### src/rtl/hist_pkg.sv
// Shared types and constants for the histogram bin accumulator.
// Holds the FSM state encoding, control word bit positions, the read map and the status layout.
package hist_pkg;

  typedef enum logic [1:0] {
    ST_IDLE  = 2'd0,
    ST_RUN   = 2'd1,
    ST_DRAIN = 2'd2
  } state_e;

  localparam int CTRL_START = 0;
  localparam int CTRL_STOP  = 1;
  localparam int CTRL_CLEAR = 2;

  localparam int STATUS_STATE_LSB = 0;
  localparam int STATUS_STATE_W   = 2;

  // Bins occupy addresses 0..num_bins-1; the summary registers follow.
  function automatic int addr_total(int num_bins);
    return num_bins;
  endfunction

  function automatic int addr_err(int num_bins);
    return num_bins + 1;
  endfunction

  function automatic int addr_status(int num_bins);
    return num_bins + 2;
  endfunction

endpackage

### src/rtl/hist_bin_accum_if.sv
// Sample, control-write and read bus of the histogram bin accumulator.
interface hist_bin_accum_if #(
  parameter int NUM_BINS = 3
);
  logic                sample_valid;
  logic [NUM_BINS-1:0] bin_idx_onehot;
  logic                wren_ctrl;
  logic [31:0]         writedata_ctrl;
  logic                rden;
  logic [31:0]         addr_rd;
  logic [31:0]         readdata;
  logic                readvalid;
  logic                done;

  modport master (
    output sample_valid, bin_idx_onehot, wren_ctrl, writedata_ctrl, rden, addr_rd,
    input  readdata, readvalid, done
  );

  modport slave (
    input  sample_valid, bin_idx_onehot, wren_ctrl, writedata_ctrl, rden, addr_rd,
    output readdata, readvalid, done
  );
endinterface

### src/rtl/hist_sat_counter.sv
// Single saturating up-counter with synchronous clear; holds at all-ones instead of wrapping.
module hist_sat_counter #(
  parameter int CNT_W = 32
) (
  input  logic             clk,
  input  logic             rst,
  input  logic             i_inc,
  input  logic             i_clr,
  output logic [CNT_W-1:0] o_cnt
);

  logic [CNT_W-1:0] r_cnt;

  always_ff @(posedge clk) begin
    if (rst || i_clr) begin
      r_cnt <= '0;
    end else if (i_inc && (r_cnt != {CNT_W{1'b1}})) begin
      r_cnt <= r_cnt + 1'b1;
    end
  end

  assign o_cnt = r_cnt;

endmodule

### src/rtl/hist_bin_accum.sv
// Histogram bin accumulator: counts one-hot bin samples per bin, plus total and malformed counts,
// under a start/stop/clear control FSM with a registered memory-mapped readback.
module hist_bin_accum
  import hist_pkg::*;
#(
  parameter int NUM_BINS = 3,
  parameter int CNT_W    = 32
) (
  input  logic            clk,
  input  logic            rst,
  hist_bin_accum_if.slave bus
);

  localparam int NUM_CNT = NUM_BINS + 2;

  state_e              r_state;
  state_e              w_next_state;
  logic                w_done_set;
  logic                r_drain_cnt;
  logic                r_done;
  logic                r_vld_p1;
  logic [NUM_BINS-1:0] r_idx_p1;
  logic [NUM_CNT-1:0]  w_inc;
  logic                w_clr;
  logic                w_onehot;
  logic                w_start;
  logic                w_stop;
  logic [CNT_W-1:0]    w_cnt [NUM_CNT];
  logic [31:0]         w_rd_data;
  logic [31:0]         r_readdata;
  logic                r_readvalid;
  logic                w_unused_ctrl;

  assign w_start       = bus.wren_ctrl && bus.writedata_ctrl[CTRL_START];
  assign w_stop        = bus.wren_ctrl && bus.writedata_ctrl[CTRL_STOP];
  assign w_clr         = bus.wren_ctrl && bus.writedata_ctrl[CTRL_CLEAR] && (r_state == ST_IDLE);
  assign w_unused_ctrl = ^bus.writedata_ctrl[31:3];

  always_ff @(posedge clk) begin
    if (rst) begin
      r_state     <= ST_IDLE;
      r_drain_cnt <= 1'b0;
      r_done      <= 1'b0;
    end else begin
      r_state     <= w_next_state;
      r_drain_cnt <= (r_state == ST_DRAIN);
      r_done      <= w_done_set;
    end
  end

  // Drain lasts two cycles so the last RUN sample has left S1 and landed in its counter.
  always_comb begin
    w_next_state = r_state;
    w_done_set   = 1'b0;
    case (r_state)
      ST_IDLE:  if (w_start && !w_stop) w_next_state = ST_RUN;
      ST_RUN:   if (w_stop) w_next_state = ST_DRAIN;
      ST_DRAIN: begin
        if (r_drain_cnt) begin
          w_next_state = ST_IDLE;
          w_done_set   = 1'b1;
        end
      end
      default:  w_next_state = ST_IDLE;
    endcase
  end

  // S1: capture samples only while running
  always_ff @(posedge clk) begin
    if (rst) begin
      r_vld_p1 <= 1'b0;
    end else begin
      r_vld_p1 <= bus.sample_valid && (r_state == ST_RUN);
    end
    r_idx_p1 <= bus.bin_idx_onehot;
  end

  // S2: counter updates
  always_comb begin
    w_inc    = '0;
    w_onehot = $onehot(r_idx_p1);
    for (int b = 0; b < NUM_BINS; b++) begin
      w_inc[b] = r_vld_p1 && w_onehot && r_idx_p1[b];
    end
    w_inc[addr_total(NUM_BINS)] = r_vld_p1 && w_onehot;
    w_inc[addr_err(NUM_BINS)]   = r_vld_p1 && !w_onehot;
  end

  for (genvar g = 0; g < NUM_CNT; g++) begin : g_cnt
    hist_sat_counter #(.CNT_W(CNT_W)) u_cnt (
      .clk   (clk),
      .rst   (rst),
      .i_inc (w_inc[g]),
      .i_clr (w_clr),
      .o_cnt (w_cnt[g])
    );
  end

  always_comb begin
    w_rd_data = '0;
    for (int k = 0; k < NUM_CNT; k++) begin
      if (bus.addr_rd == 32'(k)) w_rd_data = 32'(w_cnt[k]);
    end
    if (bus.addr_rd == 32'(addr_status(NUM_BINS))) begin
      w_rd_data[STATUS_STATE_LSB +: STATUS_STATE_W] = r_state;
    end
  end

  // Read stage: registered, so a read racing an S2 update sees the pre-update value.
  always_ff @(posedge clk) begin
    if (rst) begin
      r_readvalid <= 1'b0;
      r_readdata  <= '0;
    end else begin
      r_readvalid <= bus.rden;
      if (bus.rden) r_readdata <= w_rd_data;
    end
  end

  assign bus.readdata  = r_readdata;
  assign bus.readvalid = r_readvalid;
  assign bus.done      = r_done;

endmodule

### src/flat_wrapper.sv
// flat-port wrapper written by rule: the top's interface ports become plain ports
module hist_bin_accum_flat import hist_pkg::*;
#(
  parameter int NUM_BINS = 3,
  parameter int CNT_W    = 32
)
  (clk, rst, bus_sample_valid, bus_bin_idx_onehot, bus_wren_ctrl, bus_writedata_ctrl, bus_rden, bus_addr_rd, bus_readdata, bus_readvalid, bus_done);
  hist_bin_accum_if #(.NUM_BINS(NUM_BINS)) bus_i ();
  input  logic clk;
  input  logic rst;
  input wire logic [$bits(bus_i.sample_valid)-1:0] bus_sample_valid;
  input wire logic [$bits(bus_i.bin_idx_onehot)-1:0] bus_bin_idx_onehot;
  input wire logic [$bits(bus_i.wren_ctrl)-1:0] bus_wren_ctrl;
  input wire logic [$bits(bus_i.writedata_ctrl)-1:0] bus_writedata_ctrl;
  input wire logic [$bits(bus_i.rden)-1:0] bus_rden;
  input wire logic [$bits(bus_i.addr_rd)-1:0] bus_addr_rd;
  output wire logic [$bits(bus_i.readdata)-1:0] bus_readdata;
  output wire logic [$bits(bus_i.readvalid)-1:0] bus_readvalid;
  output wire logic [$bits(bus_i.done)-1:0] bus_done;
  assign bus_i.sample_valid = bus_sample_valid;
  assign bus_i.bin_idx_onehot = bus_bin_idx_onehot;
  assign bus_i.wren_ctrl = bus_wren_ctrl;
  assign bus_i.writedata_ctrl = bus_writedata_ctrl;
  assign bus_i.rden = bus_rden;
  assign bus_i.addr_rd = bus_addr_rd;
  assign bus_readdata = bus_i.readdata;
  assign bus_readvalid = bus_i.readvalid;
  assign bus_done = bus_i.done;
  hist_bin_accum #(.NUM_BINS(NUM_BINS), .CNT_W(CNT_W)) u_core (.clk(clk), .rst(rst), .bus(bus_i));
endmodule
### config.mk
export PLATFORM = asap7
export DESIGN_NAME = hist_bin_accum_flat
export DESIGN_NICKNAME = d
export VERILOG_FILES = /design/src/rtl/hist_pkg.sv /design/src/rtl/hist_bin_accum_if.sv /design/src/rtl/hist_sat_counter.sv /design/src/rtl/hist_bin_accum.sv /design/src/flat_wrapper.sv
export SDC_FILE = /design/constraint.sdc
export NUM_CORES = 1
export LEC_CHECK = 0
export BUFFER_PORTS_ARGS = -buffer_cell BUFx4_ASAP7_75t_R
export CAP_MARGIN = 20
export CORE_AREA = 1.2 1.2 28 28.2
export CORNER = TC
export DETAILED_ROUTE_END_ITERATION = 12
export DIE_AREA = 0 0 29.2 29.4
export SYNTH_ARGS = -nofsm -noshare
export SYNTH_HDL_FRONTEND = slang
export SYNTH_HIERARCHICAL = 1
export SYNTH_MINIMUM_KEEP_SIZE = 0
export SYNTH_SLANG_ARGS = --single-unit
### constraint.sdc
# times in ps, capacitances in fF
create_clock -name clk -period 380 [get_ports clk]
set_input_delay 0 -clock clk [delete_from_list [all_inputs] [get_ports clk]]
set_output_delay 0 -clock clk [all_outputs]
set_load 3 [all_outputs]
* After elaboration in Yosys (flattened, before gate mapping)
Cells that the tools add are included.
** Storage, ports and cells
- Output and inout port bits :: 34
- Bits of input ports :: 72
- Flip-flop bits (word level) :: 201
- Logic and storage cells :: 70
** Cells by class
- Equality and inequality tests :: 16
- Bitwise operators :: 1
- $add $sub $neg :: 7
- Reductions and logical operators :: 23
- Mux-type cells :: 11
** Operators by type and width (number)
- $add A32 B1 Y32 const B :: 5
- $mux W32 :: 5
- $ne A32 B32 Y1 const B :: 5
- $eq A32 B2 Y1 const B :: 2
- $eq A32 B3 Y1 const B :: 2
- $eq A32 B1 Y1 const B :: 1
- $logic_not A32 Y1 :: 1
- $logic_and A1 B1 Y1 :: 16
- $mux W2 :: 4
- $pmux W2 S3 :: 1
- $eq A2 B1 Y1 const B :: 2
- $ne A2 B1 Y1 const B :: 2
- $reduce_and A3 Y1 :: 1
- $add A1 B1 Y2 :: 1
- $add A2 B1 Y2 :: 1
- $eq A2 B2 Y1 const B :: 1
- $logic_not A1 Y1 :: 2
- $logic_not A2 Y1 :: 1
- $ne A2 B2 Y1 const B :: 1
- $reduce_or A2 Y1 :: 1
- $logic_or A1 B1 Y1 :: 1
- $mux W1 :: 1
- $not A1 Y1 :: 1

* Depth between registers and ports, before layout
Gate-level depths: netlist of run 1.
- Depth after elaboration :: 7
- Depth in mapped cells :: 10
- Gate-level depth less buffers :: 10

* Modules after synthesis
The synthesis of run 1 kept the hierarchy.
** Modules (own cells, without submodules)
- hist_sat_counter :: cells each 218, area an instance 27.265 um^2, sequential area each 9.331 um^2, times used 5
- hist_bin_accum :: cells each 338, area an instance 41.218 um^2, sequential area each 11.956 um^2, times used 1

* Worst setup path before layout of run 1
Ideal clock, no wire load.
- Kind :: register to register
- From :: register u_core.r_idx_p1[2]
- To :: register u_core.g_cnt[1].u_cnt.r_cnt[23]
- Path buffers :: 1
- Stages on the path, launching flop included :: 10
- Data required time :: 359.9 ps
- Setup time :: 20.1 ps
- Clock period less this slack :: 320.8 ps
- Setup slack :: 59.2 ps
- Data arrival time :: 300.7 ps
- Cell sequence :: DFFHQNx1 > XOR2x2 > NAND2x1 > OA21x2 > NOR2x1 > AND2x2 > OA31x2 > BUFx6f > AND5x1 > OA211x2
** Between the ends
- Cells in the longest elaborated chain, start to end :: 5
** Ends and longest elaborated chain
- from (decl) :: line hist_bin_accum.sv:22 : logic [NUM_BINS-1:0] r_idx_p1;
- from (signal assigned) :: line hist_bin_accum.sv:75 : r_idx_p1 <= bus.bin_idx_onehot;
- $add A2 B1 Y2 (not written as such) :: line hist_bin_accum.sv:81 : w_onehot = $onehot(r_idx_p1);
- $eq A2 B1 Y1 :: line hist_bin_accum.sv:81
- $logic_and A1 B1 Y1
- named net u_core.w_inc[3] :: line hist_bin_accum.sv:23 : logic [NUM_CNT-1:0] w_inc;
- $logic_and A1 B1 Y1 :: line hist_bin_accum.sv:83 : w_inc[b] = r_vld_p1 && w_onehot && r_idx_p1[b];
- named net u_core.w_inc[1] :: line hist_bin_accum.sv:23
- $logic_and A1 B1 Y1 :: line hist_sat_counter.sv:17 : end else if (i_inc && (r_cnt != {CNT_W{1'b1}})) begin
- to (signal assigned) :: line hist_sat_counter.sv:18 : r_cnt <= r_cnt + 1'b1;
- to (decl) :: line hist_sat_counter.sv:12 : logic [CNT_W-1:0] r_cnt;
The timed path passes the listed nets, and every way through them passes these cells.
A chain may end at the register's enable or synchronous reset.

* Worst setup path after layout of run 1
- From :: register u_core.r_idx_p1[2]
- To :: register u_core.g_cnt[2].u_cnt.r_cnt[3]
** Between the ends
- Cells in the longest elaborated chain, start to end :: 5
** Ends and longest elaborated chain (line)
- $add A2 B1 Y2 (not written as such) :: hist_bin_accum.sv:81
- $eq A2 B1 Y1 :: hist_bin_accum.sv:81
- $logic_and A1 B1 Y1
- named net u_core.w_inc[3] :: hist_bin_accum.sv:23
- $logic_and A1 B1 Y1 :: hist_bin_accum.sv:83
- named net u_core.w_inc[2] :: hist_bin_accum.sv:23
- $logic_and A1 B1 Y1 :: hist_sat_counter.sv:17
- to (signal assigned) :: hist_sat_counter.sv:18
- to (decl) :: hist_sat_counter.sv:12
The timed path passes the listed nets, and every way through them passes these cells.

==> results by group, run 1 <==
STA
  • Tmin final: 356 ps
  • Setup TNS: 0 ps
  • Worst slew margin: 27.8%
  • Worst Slack Setup Final: 23.7 ps
  • Final setup vio count: 0
  • Achievable Freq: 2.81 GHz
  • RSZ-0062 raised after global routing: no
  • Slew Limit Fails: 0
  • Final period util: 93.8%
  • Hold Fails Final Rpt: 0
  • Slew @ Worst Pin: 231 ps
  • Final clock skew: 8.04 ps

Layout
  • Final nets: 1607
  • # fillers: 3151
  • Layout cell share with drive strength beyond 1: 29.1%
  • # diodes: 0
  • P&R area growth vs syn: 11.7%
  • Core Util, Final: 27.8%
  • Cell area after layout: 198 sq um
  • Post-Layout Cell Count: 1790

Route
  • ANT nets after route: 0
  • WL final: 4.60 mm
  • Starting DRT DRC Count: 388
  • DRT Pass-1 Iters: 5
  • Post-DR vias/cell: 7.75
  • Via count: 13900
  • DR WL/cell: 2.57 microns
  • Residual DRC: 0

Yosys
  • Seq/Total Area, Yosys: 33.0%
  • Compound-gate portion of the synthesized area: 22.9%
  • XOR/XNOR Fraction of Synth Area: 0.542%
  • Yosys warnings: 38
  • Primary FF master, synth: DFFHQNx1
  • Synthesized netlist cell count: 1428
  • Simple-Gate Fraction of Synth Area: 32.9%
  • Number of synthesized register bits: 201
  • Netlist Area Pre-Place: 178 sq um
  • Synth async-reset ratio: 0%
  • Netlist cell types: 42
  • Post-synth net total: 1500
  • Adder-cell share of the synthesized area: 0%
  • Average cell area after synthesis: 0.124 sq um
  • Largest family of logic cells by synthesized area: simple AND/OR/NAND/NOR gates

Clocking
  • Bufs on Longest Clock Path: 3
  • CTS tree: done
  • Clock tree sinks: 201
  • CTS resizes: 0
  • Clock-pin slew on the worst setup and hold paths: 19 ps
  • Root Driver: BUFx8
  • Worst-Skew Late Latency: 83 ps
  • H-tree Lvls: 1
  • TritonCTS Buffers: 14
  • Setup Buffers After CTS: 0

Global route
  • Vias in the first global route: 12500
  • Largest net degree at the start of global routing: 37
  • Global-route usage over all layers: 6.21%
  • First-pass GRT wire length: 6.98 mm
  • GR Overflow Total: 0

Worst hold path
  • Worst min path class: primary input to flop
  • Worst hold start: bus_writedata_ctrl[1]
  • Hold Crit Depth: 5
  • WHS Endpoint: u_core/r_state[1]

Die
  • Die X-Extent: 29.2 microns
  • Die Y: 29.4 microns
  • Core Box Area: 714 sq um
  • Row count: 99
  • DIE AREA: 858 sq um
  • Initial Utilization: 24.8%
  • Ports: 106

Setup path
  • Kind of start point of the critical path: flop
  • Worst-path maximum fanout: 14
  • CP Data Arrival Time: 422 ps
  • Worst r2r src: u_core/r_idx_p1[2]
  • Reg2reg end: u_core/g_cnt[2].u_cnt/o_cnt[3]
  • Worst-path cell chain: XOR2x2 > NAND2x1 > OA21x2 > NOR2x1 > AND2x2 > OA31x2 > BUFx6f > AND4x2 > AO21x1
  • Reg2Reg Depth: 9
  • R2r setup slk: 24 ps
  • CP Class: flop to flop
  • WP data required: 446 ps
  • Crit path capture type: flop
  • Slowest-stage cell, CP: DFFHQNx1
  • Slowest cell delay on critical path: 64 ps

Place
  • Detailed Place HPWL: 3.57 mm
  • Dpl ws: 31.2 ps
  • Placed Area: 190 sq um
  • GP Congestion: 0.599
  • Buffers on Ports: 76
  • Placed Cells: 1734

Status
  • Status: finished, final reports clean

Power
  • Power Dens Cells: 6060 nW/um^2
  • Peak VDD IR: 0.00462 V
  • Leakage: 180 nW

Job
  • Max_cap viols: 0
==> placed cells by master, fill, tap and decap left out, types with 24 or more instances in the layout <==
| cell type | count |
|---|---|
| AOI211x1 | 31 |
| AND2x2 | 63 |
| NOR2x1 | 72 |
| NAND2x1 | 44 |
| AND3x2 | 25 |
| AO221x1 | 32 |
| OR2x2 | 30 |
| OR5x1 | 42 |
| DFFHQNx1 | 201 |
| AO21x1 | 60 |
| OR3x1 | 48 |
| OA211x2 | 26 |
| AO21x2 | 30 |
| BUFx3 | 53 |
| BUFx4 | 76 |
| OR4x1 | 54 |
| BUFx2 | 35 |
| AO32x1 | 60 |
| AND3x1 | 60 |
| INVx1 | 262 |
| OA21x2 | 24 |
==> per-layer routing <==
metal | vias to the layer above | GRT usage (%) | routed length, microns
M7 | - | 0 | 0
M6 | 0 | 0 | 0
M5 | 0 | 0.967 | 97
M4 | 82 | 0.977 | 399
M3 | 853 | 13.1 | 2300
M2 | 7606 | 14.9 | 1800
M1 | 5330 | - | -
==> critical path: cells and delay by family, from the launching register on <==
| family | cells | cell delay [ps] |
|---|---|---|
| XOR/XNOR | 1 | 42 |
| AO/OA/AOI/OAI | 3 | 96 |
| flip-flops | 1 | 64 |
| buffers and inverters | 1 | 37 |
| AND/OR/NAND/NOR | 4 | 94 |
==> report_power, final <==
group	total, mW	switching, mW	internal (mW)	leakage, nW
clock	0.512	0.237	0.275	8.04
sequential	0.631	0.00153	0.629	44.0
combinational	0.0584	0.0343	0.0240	128
total	1.20	0.273	0.928	180
==> final cells by class <==
| class | count | area (sq um) | area share, % |
|---|---|---|---|
| flip-flops and latches | 201 | 58.6 | 29.6 |
| clock buffers | 20 | 4.96 | 2.50 |
| well taps | 248 | 7.23 | 3.65 |
| multi-input cells | 889 | 100 | 50.4 |
| repair buffers | 167 | 15.5 | 7.83 |
| inverters | 262 | 11.5 | 5.78 |
| clock inverters | 3 | 0.525 | 0.265 |
==> worst max-delay path by stage <==
stage,from,to,slack (ps),cells after the start
6_report,u_core/r_idx_p1[2],u_core/g_cnt[2].u_cnt/o_cnt[3],24,9
5_1_grt,u_core/r_idx_p1[2],u_core/g_cnt[2].u_cnt/o_cnt[3],14,9
4_1_cts,u_core/r_idx_p1[2],u_core/g_cnt[2].u_cnt/o_cnt[3],26,9
3_5_place_dp,u_core/r_idx_p1[2],u_core/g_cnt[2].u_cnt/o_cnt[3],31,9
3_3_place_gp,u_core/r_idx_p1[2],u_core/g_cnt[2].u_cnt/o_cnt[3],28,9
2_1_floorplan,u_core/r_idx_p1[2],u_core/g_cnt[1].u_cnt/o_cnt[23],59,9
==> metrics by stage <==
| stage | hold WS [ps] | total power, mW |
|---|---|---|
| finish | 6.48 | 1.20 |
| CTS | 1.50 | 1.21 |
| detailed placement | 14.3 | 0.704 |
| global placement | 14.5 | 0.704 |
| floorplan | -10.6 | 0.685 |
| global route | 4.41 | 1.22 |
==> synth_stat cells, types with 24 or more instances <==
cell / count / area (sq um)
DFFHQNx1: 201 / 58.6
OR3x1: 48 / 4.20
AO221x1: 32 / 4.67
OR2x2: 30 / 2.62
INVx1: 262 / 11.5
NAND2x1: 44 / 3.85
OA211x2: 26 / 3.03
AOI211x1: 31 / 5.42
NOR2x1: 72 / 6.30
BUFx2: 52 / 3.79
AO21x1: 60 / 5.25
OR5x1: 42 / 4.90
AND3x2: 25 / 2.55
AND2x2: 63 / 5.51
AND3x1: 60 / 5.25
OA21x2: 24 / 2.45
OR4x1: 54 / 5.51
AO32x1: 60 / 7.00
AO21x2: 30 / 3.06
==> sequential cells by signal, summed over array words and instances (netlist names) <==
register                  flops
u_core/bus.readvalid          1
u_core/bus.readdata          32
u_core/bus.done               1
u_core/r_drain_cnt            1
u_core/r_idx_p1               3
u_core/r_vld_p1               1
u_core/r_state                2
u_core/g_cnt.u_cnt/o_cnt    160
==> what timing repair did <==
action / in CTS / in global routing
hold buffers: 33 / 0
hold endpoints to repair: 10 / 0
setup endpoints to repair: 0 / 0
==> cells by family after synthesis <==
kind of cell | count (synthesis)
AO/OA/AOI/OAI | 325
XOR/XNOR | 6
flip-flops | 201
buffers and inverters | 338
AND/OR/NAND/NOR | 558
Power figures use the tool's default switching activity.
==> run 2, diff against run 1 <==
Settings changed: MAX_ROUTING_LAYER from default to M5.
==> results by group, run 2 (same netlist as run 1, synthesis figures left out) <==
Status
  • Status: finished, final reports clean

Worst hold path
  • Hold Crit Depth: 5 (unchanged)
  • Worst min path class: primary input to flop

Global route
  • Global-route usage over all layers: 8.06% (+1.8 points)
  • Busiest grt layer: M2
  • M2 GRT Util: 14.8% (-0.081 points)
  • Vias in the first global route: 12400 (-0.81%)
  • First-pass GRT wire length: 6.94 mm (-0.66%)
  • M4 usage: 0.898% (-0.080 points)
  • Largest net degree at the start of global routing: 37 (unchanged)
  • M3 Use GR: 13.0% (-0.082 points)
  • GR Overflow Total: 0 (unchanged)

Die
  • DIE AREA: 858 sq um (unchanged)
  • Row count: 99 (unchanged)
  • Ports: 106 (unchanged)
  • Initial Utilization: 24.8% (unchanged)
  • Die Y: 29.4 microns (unchanged)
  • Core Box Area: 714 sq um (unchanged)
  • Die X-Extent: 29.2 microns (unchanged)

Clocking
  • Root Driver: BUFx8
  • Clock tree sinks: 201 (unchanged)
  • TritonCTS Buffers: 14 (unchanged)
  • Worst-Skew Late Latency: 83 ps (about the same)
  • H-tree Lvls: 1 (unchanged)
  • Clock-pin slew on the worst setup and hold paths: 17 ps (-2 ps)
  • Setup Buffers After CTS: 0 (unchanged)
  • CTS tree: done
  • Bufs on Longest Clock Path: 3 (unchanged)

Power
  • Switch share: 22.0% (-0.67 points)
  • Switch Pwr: 0.267 mW (-2.2%)
  • Seq pwr share: 52.1% (-0.4 points)
  • Gate power share: 4.8% (about the same)
  • Peak VDD IR: 0.00585 V (+27%)
  • Power Dens Cells: 6110 nW/um^2 (+0.94%)
  • Internal power: 0.944 mW (+1.7%)
  • Leakage: 180 nW (-0.12%)
  • Clock Power Share: 43.0% (+0.4 points)

Route
  • WL M4: 386 microns (-3.3%)
  • DR WL/cell: 2.58 microns (+0.59%)
  • WL final: 4.62 mm (+0.37%)
  • DRT Pass-1 Iters: 4 (-1)
  • Wire length on M2: 1.82 mm (+1.2%)
  • ANT nets after route: 0 (unchanged)
  • Via count: 13700 (-1.2%)
  • Post-DR vias/cell: 7.67 (-1.0%)
  • Residual DRC: 0 (unchanged)
  • Starting DRT DRC Count: 430 (+11%)
  • M3 wire len: 2.29 mm (-0.43%)

Job
  • Max_cap viols: 0 (unchanged)

Setup path
  • WP data required: 448 ps (+2 ps)
  • Critical Path Stages: 6 (-3)
  • Slowest-stage cell, CP: DFFHQNx1
  • Buf+Inv Stages, Crit Path: 1 (unchanged)
  • Worst-path maximum fanout: 19 (+5)
  • Slowest cell delay on critical path: 67 ps (+3 ps)
  • Crit path capture type: flop
  • CP Class: flop to flop
  • Kind of start point of the critical path: flop
  • Worst-path cell chain: OR5x1 > OR4x2 > OA31x2 > BUFx6f > NAND3x1 > AND3x1
  • Reg2Reg Depth: 6 (-3)
  • CP top delay family: simple AND/OR/NAND/NOR gates
  • CP Data Arrival Time: 424 ps (+2 ps)

Layout
  • Layout cell share with drive strength beyond 1: 28.9% (-0.18 points)
  • Cell area after layout: 198 sq um (-0.15%)
  • # fillers: 3168 (+0.54%)
  • Core Util, Final: 27.7% (-0.041 points)
  • Commonest non-fill, non-tap cell in the layout: INVx1
  • Most frequent cells in the layout: INVx1, DFFHQNx1, BUFx4
  • Max FFs per register: 160 (unchanged)
  • Final nets: 1604 (-0.19%)
  • P&R area growth vs syn: 11.6%
  • # diodes: 0 (unchanged)

STA
  • Slew @ Worst Pin: 238 ps (+6.85 ps)
  • Slew Limit Fails: 0 (unchanged)
  • Tmin final: 356 ps (-0.182 ps)
  • Hold Fails Final Rpt: 0 (unchanged)
  • RSZ-0062 raised after global routing: no
  • Worst slew margin: 25.7% (-2.1 points)
  • Final setup vio count: 0 (unchanged)
  • Achievable Freq: 2.81 GHz (about the same)
  • Final clock skew: 7.98 ps (-0.0643 ps)
  • Setup TNS: 0 ps (unchanged)
  • Final period util: 93.7% (about the same)

Place
  • Buffers on Ports: 76 (unchanged)
  • Placed Area: 190 sq um (-0.11%)
  • GP Congestion: 0.659 (+9.9%)
  • Detailed Place HPWL: 3.58 mm (+0.39%)
[run 2: cell types whose count changed in the layout (fill, tap and decap cells not counted)]
cell        previous run  this run
BUFx3                 53        49
BUFx10                 1         3
INVx3                  2         0
BUFx2                 35        34
BUFx6f                 5         6
CKINVDCx12             1         0
INVx5                  0         1
[run 2: repair_timing]
action | CTS | global route
hold buffers | 33 | 0
gates resized for setup | 0 | 0
hold endpoints to repair | 10 | 0
[run 2: per-stage QoR]
| stage | hold WS, ps | worst slack [ps] | power [mW] | instances |
|---|---|---|---|---|
| floorplan | -10.6 | 59.2 | 0.685 | 1428 |
| global placement | 14.5 | 27.7 | 0.704 | 1731 |
| detailed placement | 14.3 | 29.3 | 0.704 | 1731 |
| CTS | 0.346 | 27.0 | 1.22 | 1786 |
| global route | 0.560 | 15.9 | 1.23 | 1786 |
| finish | 3.08 | 23.9 | 1.21 | 1786 |
[run 2: final timing paths]
kind | start | to | slack, ps
max | u_core/g_cnt[3].u_cnt/o_cnt[20] | u_core/g_cnt[3].u_cnt/o_cnt[26] | 24
min | bus_wren_ctrl | u_core/r_state[0] | 3
max reg2reg | u_core/g_cnt[3].u_cnt/o_cnt[20] | u_core/g_cnt[3].u_cnt/o_cnt[26] | 24
min reg2reg | u_core/g_cnt[0].u_cnt/o_cnt[5] | u_core/g_cnt[0].u_cnt/o_cnt[5] | 57
[run 2: metal layers]
layer / vias to the layer above / part of all wire, %
M1: 5322 / -
M2: 7536 / 39
M3: 753 / 50
M4: 89 / 8.4
M5: 0 / 2.5
M6: 0 / 0
M7: - / 0
[run 2: worst register-to-register path, stage by stage, from the launching register on]
cell and delay (ps):
DFFHQNx1 67, OR5x1 63, OR4x2 58, OA31x2 52
BUFx6f 42, NAND3x1 32, AND3x1 28
[run 2: power groups by stage]
stage / Clock [mW] / Combinational [mW] / Sequential (mW)
finish: 0.521 / 0.0587 / 0.631
global route: 0.544 / 0.0612 / 0.630
CTS: 0.526 / 0.0585 / 0.632
global placement: 0 / 0.0525 / 0.651
floorplan: 0 / 0.0343 / 0.651
detailed placement: 0 / 0.0527 / 0.651
[run 2: cell type report]
class	instances	area, sq um	share of cell area [%]
inverters	262	11.5	5.79
repair buffers	164	15.3	7.74
flip-flops and latches	201	58.6	29.6
well taps	248	7.23	3.65
clock inverters	1	0.102	0.0515
clock buffers	21	5.29	2.67
multi-input cells	889	100	50.5
